File: src/rtl/seq_mult_pkg.sv
// Shared types and constants for the sequential shift-add multiplier.
package seq_mult_pkg;

   localparam int SEQ_MULT_W_DEFAULT = 8;

   typedef enum logic [1:0] {
      IDLE = 2'd0,
      RUN  = 2'd1,
      DONE = 2'd2
   } state_e;

endpackage

File: src/rtl/seq_mult_ctrl.sv
// Controller for the shift-add multiplier: FSM, iteration counter, load/step/finish strobes.
// SEQ_MULT_EARLY_EXIT_EN ends RUN once the remaining multiplier bits are all zero.
module seq_mult_ctrl
   import seq_mult_pkg::*;
#(
   parameter int W = SEQ_MULT_W_DEFAULT
) (
   input  logic                   clk,
   input  logic                   reset,
   input  logic                   in_valid_i,
   input  logic                   out_ready_i,
   input  logic                   mplier_zero_i,
   output state_e                 state_o,
   output logic [$clog2(W+1)-1:0] cnt_o,
   output logic                   load_o,
   output logic                   step_o,
   output logic                   finish_o,
   output logic                   in_ready_o,
   output logic                   out_valid_o,
   output logic                   busy_o
);

   localparam int CW = $clog2(W+1);

   state_e          state_q, state_d;
   logic [CW-1:0]   cnt_q, cnt_d;
   logic            last_step;

`ifdef SEQ_MULT_EARLY_EXIT_EN
   // mplier_zero_i looks at the multiplier after this step's shift
   assign last_step = (cnt_q == CW'(W-1)) || mplier_zero_i;
`else
   logic unused_mplier_zero;
   assign unused_mplier_zero = mplier_zero_i;
   assign last_step = (cnt_q == CW'(W-1));
`endif

   always_ff @(posedge clk or posedge reset) begin
      if (reset) begin
         state_q <= IDLE;
         cnt_q   <= '0;
      end else begin
         state_q <= state_d;
         cnt_q   <= cnt_d;
      end
   end

   always_comb begin
      state_d = state_q;
      cnt_d   = cnt_q;
      case (state_q)
         IDLE: begin
            if (in_valid_i) begin
               state_d = RUN;
               cnt_d   = '0;
            end
         end
         RUN: begin
            cnt_d = cnt_q + CW'(1);
            if (last_step) state_d = DONE;
         end
         DONE: begin
            if (out_ready_i) state_d = IDLE;
         end
         default: state_d = IDLE;
      endcase
   end

   always_comb begin
      load_o      = (state_q == IDLE) && in_valid_i;
      step_o      = (state_q == RUN);
      finish_o    = (state_q == RUN) && last_step;
      in_ready_o  = (state_q == IDLE);
      out_valid_o = (state_q == DONE);
      busy_o      = (state_q != IDLE);
   end

   assign state_o = state_q;
   assign cnt_o   = cnt_q;

endmodule

File: src/rtl/seq_shiftadd_mult.sv
// Sequential shift-add multiplier, unsigned or two's-complement, one bit per cycle.
// Optional SEQ_MULT_EARLY_EXIT_EN (in seq_mult_ctrl) shortens RUN for small multipliers.
module seq_shiftadd_mult
   import seq_mult_pkg::*;
#(
   parameter int W = SEQ_MULT_W_DEFAULT
) (
   input  logic           clk,
   input  logic           reset,
   input  logic           in_valid,
   output logic           in_ready,
   input  logic [W-1:0]   a_in,
   input  logic [W-1:0]   b_in,
   input  logic           is_signed,
   output logic           out_valid,
   input  logic           out_ready,
   output logic [2*W-1:0] product,
   output logic           busy
);

   localparam int PW = 2 * W;
   localparam int CW = $clog2(W+1);

   state_e          state;
   logic [CW-1:0]   cnt;
   logic            load, step, finish;

   logic [PW-1:0]   mcand_q, mcand_d;
   logic [W-1:0]    mplier_q, mplier_d;
   logic [PW-1:0]   acc_q, acc_d;
   logic            neg_q, neg_d;
   logic [PW-1:0]   product_q, product_d;

   logic [W-1:0]    a_mag, b_mag;
   logic [PW-1:0]   acc_sum;
   logic            mplier_zero;

   seq_mult_ctrl #(.W(W)) u_ctrl (
      .clk           (clk),
      .reset         (reset),
      .in_valid_i    (in_valid),
      .out_ready_i   (out_ready),
      .mplier_zero_i (mplier_zero),
      .state_o       (state),
      .cnt_o         (cnt),
      .load_o        (load),
      .step_o        (step),
      .finish_o      (finish),
      .in_ready_o    (in_ready),
      .out_valid_o   (out_valid),
      .busy_o        (busy)
   );

   // Negating -2^(W-1) wraps back to itself, which read unsigned is exactly 2^(W-1)
   assign a_mag = (is_signed && a_in[W-1]) ? -a_in : a_in;
   assign b_mag = (is_signed && b_in[W-1]) ? -b_in : b_in;

   assign acc_sum     = mplier_q[0] ? (acc_q + mcand_q) : acc_q;
   assign mplier_zero = (mplier_q[W-1:1] == '0);

   always_comb begin
      mcand_d   = mcand_q;
      mplier_d  = mplier_q;
      acc_d     = acc_q;
      neg_d     = neg_q;
      product_d = product_q;
      if (load) begin
         mcand_d  = {{W{1'b0}}, a_mag};
         mplier_d = b_mag;
         acc_d    = '0;
         neg_d    = is_signed & (a_in[W-1] ^ b_in[W-1]);
      end
      if (step) begin
         acc_d    = acc_sum;
         mcand_d  = mcand_q << 1;
         mplier_d = mplier_q >> 1;
      end
      // Negating a zero magnitude gives zero, so no -0 can appear
      if (finish) begin
         product_d = neg_q ? -acc_sum : acc_sum;
      end
   end

   always_ff @(posedge clk or posedge reset) begin
      if (reset) begin
         mcand_q   <= '0;
         mplier_q  <= '0;
         acc_q     <= '0;
         neg_q     <= 1'b0;
         product_q <= '0;
      end else begin
         mcand_q   <= mcand_d;
         mplier_q  <= mplier_d;
         acc_q     <= acc_d;
         neg_q     <= neg_d;
         product_q <= product_d;
      end
   end

   assign product = product_q;

   logic unused_ctrl;
   assign unused_ctrl = ^{state, cnt};

endmodule
File: config.mk
export PLATFORM = asap7
export DESIGN_NAME = seq_shiftadd_mult
export DESIGN_NICKNAME = d
export VERILOG_FILES = /design/src/rtl/seq_mult_pkg.sv /design/src/rtl/seq_mult_ctrl.sv /design/src/rtl/seq_shiftadd_mult.sv
export SDC_FILE = /design/constraint.sdc
export NUM_CORES = 1
export LEC_CHECK = 0
export BUFFER_PORTS_ARGS = -buffer_cell BUFx2_ASAP7_75t_R
export CORE_AREA = 1 1 11.8 12
export CORNER = TC
export DETAILED_ROUTE_END_ITERATION = 12
export DIE_AREA = 0 0 12.8 13
export PLACE_DENSITY = 0.92
export REMOVE_ABC_BUFFERS = 1
export SLEW_MARGIN = 20
export SYNTH_ARGS = -nofsm -noshare
export SYNTH_HDL_FRONTEND = slang
export SYNTH_SLANG_ARGS = --single-unit
export TNS_END_PERCENT = 100
File: constraint.sdc
# times in ps, capacitances in fF
create_clock -name clk -period 580 [get_ports clk]
set_input_delay 116 -clock clk [delete_from_list [all_inputs] [get_ports clk]]
set_output_delay 116 -clock clk [all_outputs]
set_load 2 [all_outputs]
-- Yosys cells after proc, flatten, opt, wreduce, memory -nomap -nowiden
Cells that the tools add are included.
- add/sub/neg operators: 5
- $mul: 0
- divide/modulo/power cells: 0
- magnitude comparators: 0
- eq/ne operators: 6
- shift-type cells: 0
- multiplexer cells: 16
- bitwise gates (word level): 2
- reductions and logical operators: 10
- operators with widths (kind ; number):
    two-way mux 16 bit ; 6
    two-way mux 8 bit ; 4
    adder 16 bit ; 1
    negation 16 bit ; 1
    negation 8 bit ; 2
    case mux 4 bit (2 select lines) ; 1
    two-way mux 2 bit ; 3
    case mux 2 bit (3 select lines) ; 1
    nonzero test 2 bit ; 3
    adder 4 x 1 -> 4 bit (second input constant) ; 1
    == test 4 x 3 -> 1 bit (second input constant) ; 1
    logical AND 1 bit ; 4
    two-way mux 4 bit ; 1
    inequality test 2 x 1 -> 1 bit (second input constant) ; 2
    AND reduction 3 bit ; 1
    == test 2 x 1 -> 1 bit (second input constant) ; 1
    == test 2 bit (second input constant) ; 1
    logical NOT 2 bit ; 1
    inequality test 2 bit (second input constant) ; 1
    AND reduction 2 bit ; 1
    AND 1 bit ; 1
    bitwise XOR 1 bit ; 1
- flip-flop bits (word level): 63
- latch bits: 0
- memory bits (writable): 0
- ROM bits: 0
- input bits: 21
- output and inout port bits: 19
- logic and storage cells: 46
- memories kept: 0

-- Longest topological paths before layout
Gate-level depths: netlist of the first run.
- word-level depth: 4
- depth in mapped cells: 14
- mapped depth without buffers: 13

-- Hierarchy
A second synthesis of the first run with hierarchy kept.
- cells, all modules: 637
- area, all modules: 81.896 um2
- modules (own cells, without submodules) (module ; times used ; cells an instance ; area each (um2)):
    seq_shiftadd_mult ; 1 ; 597 ; 76.749
    seq_mult_ctrl ; 1 ; 40 ; 5.147

-- Least setup slack after synthesis of the first run
Ideal clock, no wire load.
- path kind: flip-flop to flip-flop
- from: register acc_q[1]
- to: register product_q[15] (netlist: product[15])
- data arrival time: 448.1 ps
- slack: 112.3 ps
- stages on the path, launching flop included: 14
- period minus slack after synthesis: 467.7 ps
- path through: DFFASRHQNx1 -> INVx1 -> FAx1 -> MAJx2 -> MAJx2 -> OA211x2 -> XOR2x2 -> NAND2x1 -> XNOR2x2 -> AO21x1 -> OA211x2 -> OA21x2 -> XOR2x2 -> AO21x1
- word-level cells in the longest chain between the ends: 4
- RTL lines (what ; line ; text):
    from (decl) ; seq_shiftadd_mult.sv:30 ; logic [PW-1:0] acc_q, acc_d;
    from (signal assigned) ; seq_shiftadd_mult.sv:88 ; acc_q <= '0;
    from (signal assigned) ; seq_shiftadd_mult.sv:94 ; acc_q <= acc_d;
    adder 16 bit ; seq_shiftadd_mult.sv:58 ; assign acc_sum = mplier_q[0] ? (acc_q + mcand_q) : acc_q;
    two-way mux 16 bit (*) ; seq_shiftadd_mult.sv:58 ;
    negation 16 bit ; seq_shiftadd_mult.sv:80 ; product_d = neg_q ? -acc_sum : acc_sum;
    two-way mux 16 bit (*) ; seq_shiftadd_mult.sv:80 ;
    to (signal assigned) ; seq_shiftadd_mult.sv:96 ; product_q <= product_d;
    to (decl) ; seq_shiftadd_mult.sv:32 ; logic [PW-1:0] product_q, product_d;
Mark *: on every way between the ends. The rest lies on a longest branch, timed or not.
A chain may end at the register's enable or synchronous reset.

-- Final worst setup path of the first run
- from: register acc_q[1]
- to: register product_q[14] (netlist: product[14])
Same word-level chain as after synthesis.

==> run_results.csv, run 1 <==
group,metric,value,unit
outcome,outcome,"complete, no violations",
critical_path,startpoint_type,"flop",
clocking,cts_buffers,9,
sta,fmax,1990,MHz
layout,drive_gt1_frac,0.381,
power,p_int,0.635,mW
sta,finalSetupViolCount,0,
clocking,clk_pin_slew,22,ps
logic_synthesis,synth-seq-cells,63,
clocking,cts_setup_buffers,0,
floorplanning,dieArea,166,um^2
logic_synthesis,syn_inst,489,
logic_synthesis,syn_area_per_cell,0.141,um^2
sta,max-slew-margin-rel,0.427,
logic_synthesis,synth_area_leaders,"DFFASRHQNx1, XNOR2x2, XOR2x2",
routing,routed_wl,1220,um
routing,routed_via_density,7.16,
logic_synthesis,yosysSeqAreaShare,0.346,
layout,nets,594,
critical_path,crit_type,"flop to flop",
power,p_comb_frac,0.634,
power,p_sw_frac,0.423,
min_path,holdCritPathClass,"flop to flop",
floorplanning,die_w,12.8,um
routing,m3WireLength,638,um
layout,diodes,0,
logic_synthesis,ys_warn_count,1,
routing,wire_per_inst,1.85,um
power,ir_drop,0.00627,V
power,p_seq_frac,0.276,
logic_synthesis,synth-compound-area-share,0.251,
routing,vias,4705,
clocking,cts_max_level,3,
clocking,cts_tree,"built",
sta,fin_tns_setup,0,ps
sta,period_share,0.867,
floorplanning,start_util,0.594,
grt,grt_max_degree,40,
routing,m2Wirelength,445,um
clocking,cts_hold_buf,0,
power,power_density,14400,nW/um^2
logic_synthesis,synth_xor_area_frac,0.130,
sta,rsz0062_at_grt,"false",
power,p_leak,50.6,nW
power,switchingPower,0.465,mW
logic_synthesis,ys_types,44,
routing,drt_pass1_iterations,4,
sta,hold_violations,0,
placed_design,portBuffers,39,
clocking,cts_root_buf,"BUFx4",
flow_run,maxCapViolCount,0,
placed_design,gp_congestion,0.580,
floorplanning,coreArea,116,um^2
floorplanning,pin_count,40,
sta,worst_pin_slew,183,ps
logic_synthesis,synth_flop_cell,"DFFASRHQNx1",
layout,fin_area,76.3,um^2
sta,maxSlewViolCount,0,
grt,grt_pass1_wl,2030,um
routing,drc_errors,0,
critical_path,critPathMaxFanout,5,
logic_synthesis,synthAdderAreaFrac,0.0277,
placed_design,postPlaceCellArea,74.5,um^2
sta,period_minus_slack,503,ps
logic_synthesis,yosys.area.top_type_share,0.346,
clocking,ctsLongestPathBuffers,2,
routing,ant_nets,0,
logic_synthesis,synth_top_area_cell,"DFFASRHQNx1",
logic_synthesis,synthArstFlopShare,1.00,
grt,grt_use_total,0.0932,
logic_synthesis,netlist_area,69.0,um^2
grt,grt_pass1_vias,4445,
critical_path,worstSetupEndpointType,"flop",
clocking,cts_resized,0,
critical_path,crit_required,627,ps
floorplanning,std_cell_rows,40,
sta,hold-worst-slack,56.2,ps
floorplanning,die_h,13,um
routing,m4RoutedLength,117,um
logic_synthesis,synth_comb_area_leader,"compound AO/OA/AOI/OAI gates",
power,power.total,1.10,mW
clocking,cts_sinks,63,
layout,area_growth_syn_to_layout,10.6,%
routing,dr.first_iter.drc_count,100,
logic_synthesis,yosys.area_share.simple,0.168,
clocking,insertion_delay,64,ps
sta,fin_skew,4.19,ps
grt,overflow,0,
layout,most-common-layout-cells,"DFFASRHQNx1, TIEHIx1, INVx1",
placed_design,dp_hpwl,920,um
critical_path,worstPathArrival,550,ps
power,clockPowerShare,0.090,
[power groups by stage]
stage / Sequential (mW) / Combinational, mW / Clock (mW)
final: 0.304 / 0.698 / 0.0991
after CTS: 0.302 / 0.696 / 0.0995
after floorplan: 0.296 / 0.614 / 0
after detailed placement: 0.306 / 0.695 / 0
after global routing: 0.309 / 0.726 / 0.105
after global placement: 0.303 / 0.682 / 0
[synth_stat cells, types with 2 or more instances]
| cell | n |
|---|---|
| OR3x1 | 17 |
| OA211x2 | 18 |
| AO21x1 | 23 |
| OA21x2 | 25 |
| NAND2x1 | 31 |
| AOI21x1 | 6 |
| OA222x2 | 2 |
| AO32x1 | 11 |
| AND2x2 | 19 |
| MAJx2 | 13 |
| INVx1 | 48 |
| AO221x1 | 10 |
| DFFASRHQNx1 | 63 |
| NAND3x1 | 2 |
| OR2x2 | 13 |
| OR4x1 | 7 |
| NOR2x1 | 15 |
| BUFx3 | 8 |
| AND3x1 | 18 |
| OAI22x1 | 16 |
| AO222x2 | 2 |
| OA31x2 | 2 |
| XOR2x2 | 21 |
| BUFx2 | 22 |
| AND4x1 | 2 |
| XNOR2x2 | 34 |
| AO21x2 | 2 |
| OAI21x1 | 19 |
| BUFx4f | 4 |
| AO31x2 | 2 |
[cells by family after synthesis]
family / count (synthesis)
flops: 63
fa+ha+maj: 14
simple gates: 128
buf+inv: 84
other cells: 1
xor+xnor: 56
compound gates: 143
[flip-flops by register name, indices dropped and copies added, names as in the netlist]
signal and flops:
neg_q 1, mcand_q 16, u_ctrl.cnt_o 4, acc_q 16
u_ctrl.state_o 2, mplier_q 8, product 16
[area by class of cell]
cell class | instances | area, um^2
well taps | 80 | 2.33
flip-flops and latches | 63 | 23.9
clock inverters | 5 | 0.467
multi-input cells | 341 | 39.8
clock buffers | 11 | 1.33
fillers | 584 | 39.8
repair buffers | 45 | 3.37
inverters | 49 | 2.33
tie cells | 63 | 2.76
[worst max-delay path: stages, from the launching register on]
cell         delay, ps
DFFASRHQNx1         76
INVx1               32
FAx1                63
INVx1               33
OR3x1               38
NAND2x1             12
AO21x1              25
AND2x2              29
AND4x1              38
AO21x1              32
AND2x2              29
OA211x2             31
XNOR2x1             23
AO21x2              23
[final timing paths]
| kind | from | endpoint | slack [ps] | depth (start not counted) |
|---|---|---|---|---|
| worst max-delay path | acc_q[1] | product[14] | 77 | 13 |
| min in group asynchronous | reset | product[4] | 71 | 2 |
| worst min register to register | mplier_q[1] | mplier_q[1] | 56 | 1 |
| worst max register to register | acc_q[1] | product[14] | 77 | 13 |
| worst min-delay path | mplier_q[1] | mplier_q[1] | 56 | 1 |
| max in group asynchronous | reset | mplier_q[4] | 397 | 3 |
[metrics by stage]
stage	instances	utilization	worst slack (ps)
after floorplan	516	-	29.0
after CTS	657	0.657	82.9
final	657	0.657	77.2
after detailed placement	641	0.642	87.3
after global placement	641	0.642	99.4
after global routing	657	0.657	61.8
[metal layers]
layer,track usage,part of all wire,vias to the layer above
M7,0,0,-
M1,-,-,1801
M4,0.0335,0.096,22
M5,0.0196,0.014,0
M6,0,0,0
M3,0.197,0.52,244
M2,0.203,0.37,2638
(Power assumes the default switching activity.)
==> inputs of run 2 (changes only) <==
--- a/config.mk
+++ b/config.mk
@@ -6,11 +6,11 @@
 export NUM_CORES = 1
 export LEC_CHECK = 0
 export BUFFER_PORTS_ARGS = -buffer_cell BUFx2_ASAP7_75t_R
-export CORE_AREA = 1 1 11.8 12
+export CORE_AREA = 1 1 11.4 11.6
 export CORNER = TC
 export DETAILED_ROUTE_END_ITERATION = 12
-export DIE_AREA = 0 0 12.8 13
-export PLACE_DENSITY = 0.92
+export DIE_AREA = 0 0 12.4 12.6
+export PLACE_DENSITY = 0.95
 export REMOVE_ABC_BUFFERS = 1
 export SLEW_MARGIN = 20
 export SYNTH_ARGS = -nofsm -noshare
==> constraint.sdc (replaced) <==
# times in ps, capacitances in fF
create_clock -name clk -period 620 [get_ports clk]
set_input_delay 124 -clock clk [delete_from_list [all_inputs] [get_ports clk]]
set_output_delay 124 -clock clk [all_outputs]
set_load 2 [all_outputs]
==> run_results.csv, run 2 (synthesized netlist as in run 1, its figures left out) <==
group,metric,value,unit
flow_run,maxCapViolCount,0,
critical_path,cp_common_cell,"AO21x1",
critical_path,path_cells,"INVx1 > FAx1 > INVx1 > OR3x1 > NAND2x1 > AO21x1 > AND2x2 > AND4x1 > AO21x1 > OA211x2 > OA21x2 > XNOR2x2 > AO21x1",
clocking,insertion_delay,64,ps
critical_path,r2r-start,"acc_q[1]",
critical_path,cp_top_family,"compound AO/OA/AOI/OAI gates",
layout,fillers,518,
clocking,cts_buffers,9,
placed_design,postPlaceCellArea,74.2,um^2
sta,fin_skew,6.78,ps
routing,ant_nets,0,
layout,fin_area,75.8,um^2
clocking,ctsLongestPathBuffers,2,
routing,routed_wl,1230,um
sta,maxSlewViolCount,0,
clocking,cts_resized,0,
layout,area_growth_syn_to_layout,9.96,%
floorplanning,pin_count,40,
sta,fin_tns_setup,0,ps
sta,max-slew-margin-rel,0.387,
placed_design,gp_congestion,0.588,
grt,grt_use_total,0.0974,
min_path,holdCritPathClass,"flop to flop",
routing,dr.first_iter.drc_count,196,
sta,hold_violations,0,
placed_design,portBuffers,39,
min_path,hp-start,"mplier_q[4]",
min_path,min_path_cells,1,
critical_path,startpoint_type,"flop",
critical_path,critPathMaxFanout,5,
critical_path,worst_path_max_delay_cell,"DFFASRHQNx1",
grt,overflow,0,
floorplanning,coreArea,106,um^2
clocking,cts_sinks,63,
critical_path,worstPathArrival,564,ps
critical_path,crit_type,"flop to flop",
critical_path,crit_required,677,ps
min_path,whs_endpoint,"mplier_q[4]",
layout,most-common-layout-cells,"DFFASRHQNx1, TIEHIx1, BUFx2",
sta,period_share,0.817,
critical_path,worstSetupEndpointType,"flop",
critical_path,rrSetupSlack,113,ps
floorplanning,die_h,12.6,um
clocking,cts_tree,"built",
routing,drt_pass1_iterations,4,
critical_path,path_buf_inv,2,
clocking,cts_root_buf,"BUFx2",
placed_design,dp_hpwl,901,um
sta,fmax,1970,MHz
sta,hold-worst-slack,55.4,ps
critical_path,slowest_delay,79,ps
routing,wire_per_inst,1.89,um
power,p_leak,50.1,nW
sta,worst_pin_slew,196,ps
clocking,cts_hold_buf,0,
floorplanning,dieArea,156,um^2
layout,drive_gt1_frac,0.379,
critical_path,worstRegToRegCells,13,
clocking,cts_setup_buffers,0,
clocking,clk_pin_slew,30,ps
grt,grt_max_degree,43,
floorplanning,die_w,12.4,um
layout,nets,592,
floorplanning,std_cell_rows,38,
grt,grt_pass1_wl,2020,um
sta,period_minus_slack,507,ps
floorplanning,start_util,0.648,
routing,routed_via_density,7.37,
sta,rsz0062_at_grt,"false",
layout,layout.cells.non_filler,651,
power,ir_drop,0.00545,V
sta,finalSetupViolCount,0,
placed_design,place_inst,635,
grt,grt_pass1_vias,4503,
routing,vias,4798,
outcome,outcome,"complete, no violations",
routing,drc_errors,0,
power,power_density,13500,nW/um^2
layout,diodes,0,
clocking,cts_max_level,3,
critical_path,r2r-end,"product[13]",
layout,post-route-util,0.713,
## run 2: layout make-up
cell class / count / area [um^2] / area share
multi-input cells: 341 / 39.8 / 0.525
flip-flops and latches: 63 / 23.9 / 0.315
repair buffers: 43 / 3.19 / 0.0421
tie cells: 63 / 2.76 / 0.0363
inverters: 49 / 2.33 / 0.0308
well taps: 76 / 2.22 / 0.0292
clock buffers: 15 / 1.56 / 0.0206
clock inverters: 1 / 0.0875 / 0.00115
## run 2: worst max-delay path by stage
stage,end,startpoint,cells past startpoint
6_report,product[13],acc_q[1],13
5_1_grt,product[15],acc_q[1],13
4_1_cts,product[15],acc_q[1],13
3_5_place_dp,product[15],acc_q[1],13
3_3_place_gp,product[15],acc_q[1],13
2_1_floorplan,product[1],u_ctrl.state_o[0],7
## run 2: power breakdown
part / internal, mW / leakage (nW) / switching (mW)
clock: 0.0425 / 1.94 / 0.0423
combinational: 0.353 / 37.6 / 0.300
sequential: 0.195 / 10.5 / 0.0870
## run 2: through the flow
stage	worst slack (ps)	power, mW
after floorplan	69.0	0.852
after global placement	137	0.917
after detailed placement	123	0.934
after CTS	117	1.02
after global routing	102	1.05
final	113	1.02
## run 2: layer usage
layer / part of all wire / GRT usage / wire length (um) / vias up
M6: 0 / 0 / 0 / 0
M1: - / - / - / 1796
M3: 0.53 / 0.207 / 648 / 275
M4: 0.10 / 0.0316 / 127 / 26
M2: 0.36 / 0.215 / 440 / 2701
M5: 0.014 / 0.0204 / 17 / 0
M7: 0 / 0 / 0 / -
==> inputs of run 3 (changes only) <==
--- a/config.mk
+++ b/config.mk
@@ -6,11 +6,11 @@
 export NUM_CORES = 1
 export LEC_CHECK = 0
 export BUFFER_PORTS_ARGS = -buffer_cell BUFx2_ASAP7_75t_R
-export CORE_AREA = 1 1 11.4 11.6
+export CORE_AREA = 1 1 12.3 12.5
 export CORNER = TC
 export DETAILED_ROUTE_END_ITERATION = 12
-export DIE_AREA = 0 0 12.4 12.6
-export PLACE_DENSITY = 0.95
+export DIE_AREA = 0 0 13.3 13.5
+export PLACE_DENSITY = 0.89
 export REMOVE_ABC_BUFFERS = 1
 export SLEW_MARGIN = 20
 export SYNTH_ARGS = -nofsm -noshare
==> constraint.sdc (replaced) <==
# times in ps, capacitances in fF
create_clock -name clk -period 410 [get_ports clk]
set_input_delay 82 -clock clk [delete_from_list [all_inputs] [get_ports clk]]
set_output_delay 82 -clock clk [all_outputs]
set_load 2 [all_outputs]
==> run_results.csv, run 3 (synthesized netlist as in run 1, its figures left out) <==
group,metric,value,unit
critical_path,crit_type,"flop to flop",
clocking,cts_buffers,9,
floorplanning,coreArea,127,um^2
routing,drt_pass1_iterations,4,
grt,grt_pass1_vias,4798,
grt,grt_use_total,0.0975,
critical_path,cp_common_cell,"OA211x2",
sta,worst_pin_slew,181,ps
outcome,violations,"setup timing",
routing,vias,5199,
layout,layout_commonest_cell,"BUFx3",
layout,ff_latch_area,23.9,um^2
layout,area_growth_syn_to_layout,21.8,%
routing,drc_errors,0,
routing,dr.first_iter.drc_count,116,
placed_design,dp_hpwl,1050,um
grt,grt_pass1_wl,2260,um
critical_path,slowest_delay,72,ps
grt,overflow,0,
power,p_comb_frac,0.720,
routing,m2Wirelength,471,um
floorplanning,start_util,0.542,
layout,most-common-layout-cells,"BUFx3, DFFASRHQNx1, TIEHIx1",
clocking,cts_sinks,63,
routing,top_layer,"M5",
floorplanning,dieArea,180,um^2
layout,nets,681,
sta,period_minus_slack,463,ps
clocking,cts_hold_buf,0,
clocking,cts_root_buf,"BUFx4",
critical_path,path_cells,"BUFx3 > OA222x2 > OR3x1 > OR3x2 > AO21x2 > OA211x2 > OR4x1 > OA211x2 > OA211x2 > OA211x2 > XNOR2x1 > AO21x2",
floorplanning,die_h,13.5,um
clocking,cts_tree,"built",
sta,hold-worst-slack,42.1,ps
power,p_int,1.07,mW
sta,fmax,2160,MHz
critical_path,worst_path_max_delay_cell,"DFFASRHQNx1",
critical_path,crit_required,455,ps
sta,finalSetupViolCount,10,
routing,routed_wl,1370,um
sta,max-slew-margin-rel,0.436,
critical_path,worstSetupEndpointType,"flop",
sta,worst_slack,-53.1,ps
min_path,holdCritPathClass,"input pin to flop",
layout,drive_gt1_frac,0.465,
critical_path,worstPathArrival,508,ps
sta,maxSlewViolCount,0,
sta,fin_tns_setup,-334,ps
power,p_leak,62.1,nW
sta,period_share,1.13,
clocking,cts_max_level,3,
power,p_seq_frac,0.213,
sta,hold_violations,0,
layout,diodes,0,
floorplanning,pin_count,40,
routing,wire_per_inst,1.83,um
power,switchingPower,0.708,mW
critical_path,startpoint_type,"flop",
floorplanning,die_w,13.3,um
critical_path,critPathMaxFanout,3,
routing,m3WireLength,701,um
flow_run,maxCapViolCount,0,
floorplanning,std_cell_rows,42,
routing,ant_nets,0,
layout,multiInputGateArea,39.9,um^2
clocking,insertion_delay,63,ps
placed_design,gp_congestion,0.614,
power,power_density,21200,nW/um^2
clocking,clk_pin_slew,21,ps
power,ir_drop,0.00980,V
routing,routed_via_density,6.95,
grt,grt_max_degree,36,
power,p_sw_frac,0.398,
outcome,outcome,"finished with violations",
sta,rsz0062_at_grt,"true",
placed_design,portBuffers,39,
routing,m4RoutedLength,170,um
power,power.total,1.78,mW
layout,fillers,593,
sta,fin_skew,3.52,ps
clocking,ctsLongestPathBuffers,2,
power,clockPowerShare,0.068,
## run 3: cell count changes in the layout (fill, tap and decap cells not counted), sizes merged
cell,change
INV,+2
BUF,+87
## run 3: worst max-delay path: cells and delay by family, from the launching register on
kind / cells / cell delay (ps)
compound gates: 7 / 227
simple gates: 3 / 104
flops: 1 / 72
buf+inv: 1 / 28
xor+xnor: 1 / 13
## run 3: final cells by class
type,count,share of cell area
clock buffer,13,0.0156
clock inverter,3,0.00260
inverter,49,0.0279
multi-input combinational,341,0.475
sequential,63,0.284
tap,84,0.0292
tie,63,0.0328
timing repair buffer,132,0.133
## run 3: what timing repair did
item | in CTS | in global routing
gates resized for setup | 2 | 0
gates cloned | 0 | 0
endpoints found under the setup margin | 12 | 12
pin swaps | 24 | 10
setup buffers | 11 | 3
## run 3: final timing paths
check	from	endpoint	slack, ps	cells after the start
min reg2reg	mplier_q[1]	mplier_q[1]	56	1
max	acc_q[0]	product[14]	-53	12
max in group asynchronous	reset	mcand_q[11]	265	3
min in group asynchronous	reset	product[3]	50	2
max reg2reg	acc_q[0]	product[14]	-53	12
min	out_ready	u_ctrl.state_o[1]	42	3
## run 3: metrics by stage
step	instance area, um^2	utilization	cells	setup WS [ps]
after global routing	84.0	0.659	748	-62.7
after detailed placement	81.2	0.637	719	-62.3
after CTS	83.8	0.658	746	-49.7
after floorplan	68.8	-	516	-141
final	84.0	0.659	748	-53.1
after global placement	81.2	0.637	719	-56.0
## run 3: per-layer routing
metal	up-vias	track usage
M5	0	0.0274
M3	351	0.206
M2	2846	0.215
M6	0	0
M7	-	0
M1	1974	-
M4	28	0.0271
## run 3: power by group through the flow
stage / Clock [mW] / Sequential, mW / Combinational [mW]
after floorplan: 0 / 0.419 / 0.868
after global placement: 0 / 0.380 / 1.22
after detailed placement: 0 / 0.382 / 1.24
after CTS: 0.123 / 0.378 / 1.27
after global routing: 0.129 / 0.384 / 1.33
final: 0.121 / 0.379 / 1.28
